$ cat config.mk
export PLATFORM = asap7
export DESIGN_NAME = vga_sync_gen
export DESIGN_NICKNAME = d
export VERILOG_FILES = /design/src/rtl/vga_timing_pkg.sv /design/src/rtl/clk_en_div.sv /design/src/rtl/vga_sync_gen.sv
export SDC_FILE = /design/constraint.sdc
export NUM_CORES = 1
export LEC_CHECK = 0
export BUFFER_PORTS_ARGS = -buffer_cell BUFx2_ASAP7_75t_R
export CORE_UTILIZATION = 50
export CORNER = WC
export CTS_CLUSTER_SIZE = 20
export DETAILED_ROUTE_END_ITERATION = 10
export HOLD_SLACK_MARGIN = 6.0
export PLACE_DENSITY = 0.87
export SLEW_MARGIN = 5
export SYNTH_ARGS = -nofsm -noshare
export SYNTH_HDL_FRONTEND = slang
export SYNTH_SLANG_ARGS = --single-unit
$ cat constraint.sdc
# times in ps, capacitances in fF
create_clock -name clk -period 800 [get_ports clk]
set_input_delay 160 -clock clk [delete_from_list [all_inputs] [get_ports clk]]
set_output_delay 160 -clock clk [all_outputs]
set_load 5 [all_outputs]
$ cat src/rtl/vga_timing_pkg.sv
// rtl/vga_timing_pkg.sv - 640x480@60 timing constants and sync decode shared by the sync generator and pixel stages
//    No ports. Provides horizontal/vertical active, porch, sync and total
//    counts, the 10-bit compare points derived from them, and decode_sync(),
//    which maps a (x, y) position onto the active-low syncs and video_on.
package vga_timing_pkg;

   localparam int H_ACTIVE = 640;
   localparam int H_FP     = 16;
   localparam int H_SYNC   = 96;
   localparam int H_BP     = 48;
   localparam int H_TOTAL  = H_ACTIVE + H_FP + H_SYNC + H_BP;

   localparam int V_ACTIVE = 480;
   localparam int V_FP     = 10;
   localparam int V_SYNC   = 2;
   localparam int V_BP     = 33;
   localparam int V_TOTAL  = V_ACTIVE + V_FP + V_SYNC + V_BP;

   localparam logic [9:0] H_LAST       = 10'(H_TOTAL - 1);
   localparam logic [9:0] V_LAST       = 10'(V_TOTAL - 1);
   localparam logic [9:0] H_ACT_END    = 10'(H_ACTIVE);
   localparam logic [9:0] V_ACT_END    = 10'(V_ACTIVE);
   localparam logic [9:0] H_SYNC_FIRST = 10'(H_ACTIVE + H_FP);
   localparam logic [9:0] H_SYNC_LAST  = 10'(H_ACTIVE + H_FP + H_SYNC - 1);
   localparam logic [9:0] V_SYNC_FIRST = 10'(V_ACTIVE + V_FP);
   localparam logic [9:0] V_SYNC_LAST  = 10'(V_ACTIVE + V_FP + V_SYNC - 1);

   typedef struct packed {
      logic hsync;
      logic vsync;
      logic video_on;
   } sync_t;

   function automatic sync_t decode_sync(input logic [9:0] x, input logic [9:0] y);
      sync_t s;
      s.hsync    = !((x >= H_SYNC_FIRST) && (x <= H_SYNC_LAST));
      s.vsync    = !((y >= V_SYNC_FIRST) && (y <= V_SYNC_LAST));
      s.video_on = (x < H_ACT_END) && (y < V_ACT_END);
      return s;
   endfunction

endpackage

$ cat src/rtl/clk_en_div.sv
// rtl/clk_en_div.sv - pixel-rate clock enable divider
//    clk   : system clock, rising edge
//    rst_n : asynchronous active-low reset
//    en    : registered one-clk strobe, high while the divider sits at CLK_DIV-1
module clk_en_div #(
   parameter int CLK_DIV = 4
) (
   input  logic clk,
   input  logic rst_n,
   output logic en
);

   localparam int              CW      = (CLK_DIV > 1) ? $clog2(CLK_DIV) : 1;
   localparam logic [CW-1:0]   DIV_MAX = CW'(CLK_DIV - 1);

   logic [CW-1:0] div_q, div_d;
   logic          en_q, en_d;

   always_comb begin
      div_d = (div_q == DIV_MAX) ? '0 : div_q + 1'b1;
      // Strobe is registered from the next divider value so it lines up with
      // the clk in which the divider holds CLK_DIV-1 and is 0 during reset.
      en_d  = (div_d == DIV_MAX);
   end

   always_ff @(posedge clk or negedge rst_n) begin
      if (!rst_n) begin
         div_q <= '0;
         en_q  <= 1'b0;
      end else begin
         div_q <= div_d;
         en_q  <= en_d;
      end
   end

   assign en = en_q;

endmodule

$ cat src/rtl/vga_sync_gen.sv
// rtl/vga_sync_gen.sv - 640x480@60 VGA timing generator with per-frame select latch
//    clk, rst_n   : system clock (rising edge), asynchronous active-low reset
//    select_in    : live note-period code
//    pix_en       : one-clk pixel strobe (every CLK_DIV clks)
//    x_counter    : pixel position 0..799, y_counter : line position 0..524
//    hsync, vsync : active-low syncs, video_on : inside 640x480 active area
//    frame_start  : one-clk pulse as the counters wrap to (0,0)
//    select_out   : select_in captured at frame_start, stable for the frame
module vga_sync_gen #(
   parameter int CLK_DIV = 4,
   parameter int SEL_W   = 18
) (
   input  logic             clk,
   input  logic             rst_n,
   input  logic [SEL_W-1:0] select_in,
   output logic             pix_en,
   output logic [9:0]       x_counter,
   output logic [9:0]       y_counter,
   output logic             hsync,
   output logic             vsync,
   output logic             video_on,
   output logic             frame_start,
   output logic [SEL_W-1:0] select_out
);
   import vga_timing_pkg::*;

   logic [9:0]       x_q, x_d, y_q, y_d;
   logic             hs_q, hs_d, vs_q, vs_d, vo_q, vo_d, fs_q, fs_d;
   logic [SEL_W-1:0] sel_q, sel_d;
   sync_t            sync_nxt;

   clk_en_div #(.CLK_DIV(CLK_DIV)) u_div (
      .clk   (clk),
      .rst_n (rst_n),
      .en    (pix_en)
   );

   always_comb begin
      x_d      = x_q;
      y_d      = y_q;
      hs_d     = hs_q;
      vs_d     = vs_q;
      vo_d     = vo_q;
      fs_d     = 1'b0;
      sync_nxt = '0;
      if (pix_en) begin
         if (x_q == H_LAST) begin
            x_d = '0;
            y_d = (y_q == V_LAST) ? '0 : y_q + 10'd1;
         end else begin
            x_d = x_q + 10'd1;
         end
         // Decode from the next position so syncs move with the counters.
         sync_nxt = decode_sync(x_d, y_d);
         hs_d     = sync_nxt.hsync;
         vs_d     = sync_nxt.vsync;
         vo_d     = sync_nxt.video_on;
         fs_d     = (x_q == H_LAST) && (y_q == V_LAST);
      end
      // Only the frame wrap may update the select, so a frame never tears.
      sel_d = fs_d ? select_in : sel_q;
   end

   always_ff @(posedge clk or negedge rst_n) begin
      if (!rst_n) begin
         x_q   <= '0;
         y_q   <= '0;
         hs_q  <= 1'b1;
         vs_q  <= 1'b1;
         vo_q  <= 1'b1;
         fs_q  <= 1'b0;
         sel_q <= '0;
      end else begin
         x_q   <= x_d;
         y_q   <= y_d;
         hs_q  <= hs_d;
         vs_q  <= vs_d;
         vo_q  <= vo_d;
         fs_q  <= fs_d;
         sel_q <= sel_d;
      end
   end

   assign x_counter   = x_q;
   assign y_counter   = y_q;
   assign hsync       = hs_q;
   assign vsync       = vs_q;
   assign video_on    = vo_q;
   assign frame_start = fs_q;
   assign select_out  = sel_q;

endmodule

==> results.sh, run 1 <==
export IMPL_setup_tns_ps=0
export IMPL_cts_setup_buffers=0
export IMPL_syn_avg_cell_area_um2=0.144
export IMPL_cts_resized=0
export IMPL_clk_latency_ps=85
export IMPL_final_area_um2=43.6
export IMPL_dr_wl_m4_um=67
export IMPL_max_clock_path_buffers=2
export IMPL_fmax_ghz=1.67
export IMPL_clock_skew_ps=10.4
export IMPL_cp_arrival_ps=658
export IMPL_crit_fanout=36
export IMPL_fin_nets=369
export IMPL_hold_class="reg2reg"
export IMPL_io_buffers=62
export IMPL_rows=30
export IMPL_cap_violations=0
export IMPL_final_antenna_net_count=0
export IMPL_synth_top_area_cell="DFFASRHQNx1"
export IMPL_die_area_um2=108
export IMPL_outcome="complete, no violations"
export IMPL_wl_m3_um=320
export IMPL_grt_pass1_wl_um=1060
export IMPL_synth_ff_type="DFFASRHQNx1"
export IMPL_antennaDiodeCount=0
export IMPL_cts_sinks=45
export IMPL_p_per_area_mw_per_mm2=1460
export IMPL_clockRootBuffer="BUFx2"
export IMPL_vias=2539
export IMPL_synthTopCellsByCount="46 x INVx1, 45 x DFFASRHQNx1, 24 x OA21x2"
export IMPL_clk_pin_slew_ps=65
export IMPL_first_pass_iters=4
export IMPL_synth_area_top_cells="DFFASRHQNx1 49%, OA21x2 7.0%, INVx1 5.7%"
export IMPL_viasPerCell=6.19
export IMPL_tightest_slew_ps=235
export IMPL_fin_util_pct=64.7
export IMPL_setup_violations=0
export IMPL_grt_pass1_vias=2378
export IMPL_cts_max_level=2
export IMPL_highest_layer="M5"
export IMPL_routed_wl_um=646
export IMPL_synth_top_cell_area_share_pct=48.7
export IMPL_leakagePower_nw=528
export IMPL_num_io_pins=63
export IMPL_synth_most_common_cell="INVx1"
export IMPL_grt_max_degree=37
export IMPL_drt_iter0_drc=53
export IMPL_wire_per_inst_um=1.58
export IMPL_synthArstFlopShare_pct=100
export IMPL_dp_slack_ps=221
export IMPL_ys_seq_elements=45
export IMPL_synth_cells=243
export IMPL_holdWs_ps=76.8
export IMPL_placed_cell_area_um2=42.7
export IMPL_numCtsBuffers=5
export IMPL_hold_viol_final=0
export IMPL_cts_tree="built"
export IMPL_ys_warn_count=1
export IMPL_relSlewSlack_pct=26.5
export IMPL_grt_usage_pct=7.47
export IMPL_fin_ws_ps=201
export IMPL_drive_above_1_share_pct=36.3
export IMPL_critPathKind="reg2reg"
export IMPL_dieWidth_um=10.4
export IMPL_grt_setup_unrepaired="no"
export IMPL_synth_distinct_cells=29
export IMPL_grt_ovfl_total=0
export IMPL_startpoint_type="flip-flop"
export IMPL_total_power_mw=0.0635
export IMPL_start_util_pct=52.0
export IMPL_dieHeight_um=10.4
export IMPL_remaining_drc_errors=0
export IMPL_fin_crit_ps=599
export IMPL_syn_to_final_growth_pct=24.3
export IMPL_period_share_pct=74.9
export IMPL_placed_cells=402
export IMPL_worstPathRequired_ps=859
export IMPL_gp_congestion=0.544
export IMPL_core_area_um2=67.4
export IMPL_wl_m2_um=220
export IMPL_postCtsHoldBufs=0
export IMPL_dp_hpwl_um=505
export IMPL_max_vdd_ir_drop_mv=0.734
export IMPL_synth_area_um2=35.0
export IMPL_yosysSeqAreaShare_pct=48.7
export IMPL_worst_setup_path_end_kind="flip-flop"
export IMPL_slew_viol_final=0
export IMPL_final_cells=410
-- critical path, cell delays in order, from the launching register on --
cell	delay (ps)
DFFASRHQNx1	127
OR5x1	120
NOR3x1	74
NAND3x1	43
BUFx2	127
OA21x2	69
-- report_power, final --
part | switching [mW] | internal, mW | total, mW
clock | 0.0170 | 0.0124 | 0.0294
combinational | 0.00246 | 0.000998 | 0.00389
sequential | 0 | 0.0301 | 0.0302
-- sequential cells by signal, indices dropped and copies added, names as in the netlist --
signal / cells
vsync: 1
video_on: 1
u_div.div_q: 2
select_out: 18
u_div.en: 1
frame_start: 1
hsync: 1
y_counter: 10
x_counter: 10
-- cell usage in the layout, fill, tap and decap left out --
cell type / synthesis / routed
XNOR2x1: 1 / 1
OR4x1: 11 / 11
INVx6: 0 / 1
AOI21x1: 4 / 4
NAND3x1: 1 / 1
OA211x2: 1 / 1
XOR2x2: 3 / 3
OR2x2: 3 / 3
AND5x1: 2 / 2
OR3x1: 15 / 15
NOR3x1: 1 / 1
AO31x2: 1 / 1
AND2x2: 8 / 8
OA22x2: 2 / 2
XNOR2x2: 11 / 11
BUFx8: 0 / 2
AND3x1: 3 / 3
NAND3x2: 1 / 1
OAI21x1: 5 / 5
AO32x1: 2 / 2
NOR2x1: 10 / 10
OA21x2: 24 / 24
AO21x1: 7 / 7
NAND2x1: 18 / 18
TIEHIx1: 1 / 45
BUFx2: 10 / 70
DFFASRHQNx1: 45 / 45
AND4x1: 1 / 1
OR5x1: 5 / 5
AOI22x1: 1 / 1
INVx1: 46 / 46
-- area by class of cell --
class	count	area, um2
multi-input combinational	141	15.2
timing repair buffer	65	4.74
fill	332	23.8
tie	45	1.97
clock inverter	1	0.117
inverter	46	2.01
tap	60	1.75
sequential	45	17.1
clock buffer	7	0.714
-- routing by layer --
| layer | GRT usage [%] | vias up |
|---|---|---|
| M7 | 0 | - |
| M6 | 0 | 0 |
| M5 | 3.56 | 0 |
| M4 | 2.34 | 48 |
| M3 | 14.8 | 194 |
| M2 | 16.0 | 1340 |
| M1 | - | 957 |
-- cells by family after synthesis --
group	after synthesis	synth area share (%)
and+or+nand+nor	79	21.8
DFF	45	48.7
buffers and inverters	56	7.82
AOI/OAI and AO/OA	47	14.6
xor gates and xnor gates	15	6.91
other	1	0.125
-- final timing paths --
kind	slack, ps	endpoint	startpoint	cells after the start
max	201	select_out[15]	x_counter[4]	5
min	77	u_div.div_q[0]	u_div.div_q[0]	0
max reg2reg	201	select_out[15]	x_counter[4]	5
min reg2reg	77	u_div.div_q[0]	u_div.div_q[0]	0
max in group asynchronous	536	select_out[4]	rst_n	2
min in group asynchronous	107	select_out[15]	rst_n	1
(Power assumes the default switching activity.)
==> run 2: changes to the inputs <==
clock period = 600 ps   (was 800 ps; I/O delays follow)
==> results.sh, run 2 (same netlist as run 1, synthesis figures left out) <==
export IMPL_clk_latency_ps=84
export IMPL_dieHeight_um=10.4
export IMPL_cts_max_level=2
export IMPL_cap_violations=0
export IMPL_cts_setup_buffers=0
export IMPL_antennaDiodeCount=0
export IMPL_slew_viol_final=0
export IMPL_grt_pass1_vias=2399
export IMPL_fin_ws_ps=79.1
export IMPL_max_vdd_ir_drop_mv=0.979
export IMPL_tightest_slew_ps=182
export IMPL_worstPathRequired_ps=681
export IMPL_r2r_cells=6
export IMPL_drt_iter0_drc=56
export IMPL_p_per_area_mw_per_mm2=1780
export IMPL_fin_util_pct=64.6
export IMPL_layout_commonest_cell="BUFx2"
export IMPL_outcome="complete, no violations"
export IMPL_die_area_um2=108
export IMPL_r2r_slack_ps=79
export IMPL_grt_usage_pct=7.81
export IMPL_dp_hpwl_um=517
export IMPL_dp_slack_ps=89.2
export IMPL_cp_arrival_ps=602
export IMPL_critPathKind="reg2reg"
export IMPL_worst_setup_path_end_kind="flip-flop"
export IMPL_cts_sinks=45
export IMPL_routed_wl_um=673
export IMPL_hold_viol_final=0
export IMPL_cts_resized=0
export IMPL_reg2reg_from="x_counter[4]"
export IMPL_multi_input_area_um2=15.2
export IMPL_gp_congestion=0.549
export IMPL_grt_use_m2_pct=17.6
export IMPL_clockRootBuffer="BUFx2"
export IMPL_total_power_mw=0.0776
export IMPL_grt_ovfl_total=0
export IMPL_final_cell_mix="72 x BUFx2, 46 x INVx1, 45 x DFFASRHQNx1, 45 x TIEHIx1, 24 x OA21x2"
export IMPL_grt_max_degree=37
export IMPL_postCtsHoldBufs=0
export IMPL_fin_nets=371
export IMPL_top_usage_layer="M2"
export IMPL_setup_tns_ps=0
export IMPL_grt_use_m3_pct=15.2
export IMPL_placed_cell_area_um2=42.9
export IMPL_startpoint_type="flip-flop"
export IMPL_regArea_um2=17.1
export IMPL_viasPerCell=6.17
export IMPL_relSlewSlack_pct=43.2
export IMPL_fmax_ghz=1.92
export IMPL_syn_to_final_growth_pct=24.2
export IMPL_r2r_end="vsync"
export IMPL_hold_class="in2async"
export IMPL_grt_pass1_wl_um=1110
export IMPL_core_area_um2=67.4
export IMPL_fillers=361
export IMPL_grt_util_m4_pct=2.27
export IMPL_largest_reg_flops=18
export IMPL_remaining_drc_errors=0
export IMPL_crit_fanout=8
export IMPL_wire_per_inst_um=1.63
export IMPL_final_area_um2=43.5
export IMPL_leakagePower_nw=527
export IMPL_clock_skew_ps=10.5
export IMPL_period_share_pct=86.8
export IMPL_dieWidth_um=10.4
export IMPL_final_antenna_net_count=0
export IMPL_placed_cells=404
export IMPL_vias=2542
export IMPL_clk_pin_slew_ps=67
export IMPL_max_clock_path_buffers=2
export IMPL_holdWs_ps=53.0
export IMPL_final_cells=412
export IMPL_cts_tree="built"
export IMPL_num_io_pins=63
export IMPL_start_util_pct=52.0
export IMPL_numCtsBuffers=5
export IMPL_first_pass_iters=4
export IMPL_rows=30
export IMPL_fin_crit_ps=521
export IMPL_drive_above_1_share_pct=36.6
export IMPL_io_buffers=62
export IMPL_setup_violations=0
export IMPL_grt_setup_unrepaired="no"
-- run 2: cell types whose count changed in the layout (fill, tap and decap cells not counted) --
cell and change:
INVx5 +1, BUFx5 +1, INVx3 +1, INVx6 -1
BUFx8 -2, BUFx2 +2
-- run 2: how the worst max path moves through the flow --
| stage | start | endpoint | slack [ps] | cells past startpoint |
|---|---|---|---|---|
| after global placement | x_counter[4] | vsync | 100 | 6 |
| after detailed placement | x_counter[4] | vsync | 89 | 6 |
| after floorplan | x_counter[4] | y_counter[8] | 129 | 5 |
| final | x_counter[4] | vsync | 79 | 6 |
| after global routing | x_counter[4] | vsync | 74 | 6 |
| after CTS | x_counter[4] | vsync | 83 | 6 |
-- run 2: layer usage --
metal,wire length (um),part of all wire (%)
M4,70,10
M7,0,0
M6,0,0
M3,335,50
M2,229,34
M5,38,5.6
-- run 2: worst max-delay path, cell delays in order, from the launching register on --
cell	delay, ps
DFFASRHQNx1	134
OR5x1	115
BUFx2	63
OR4x1	62
XNOR2x2	45
OR4x1	58
OA22x2	41
-- run 2: final cells by class --
type,count,area share [%]
sequential,45,39.2
multi-input combinational,141,34.9
timing repair buffer,67,11.3
inverter,46,4.62
tie,45,4.52
tap,60,4.02
clock buffer,6,1.01
clock inverter,2,0.402
-- run 2: where the power goes --
group | internal [mW] | switching (mW)
Clock | 0.00954 | 0.0227
Combinational | 0.00140 | 0.00334
Sequential | 0.0401 | 0
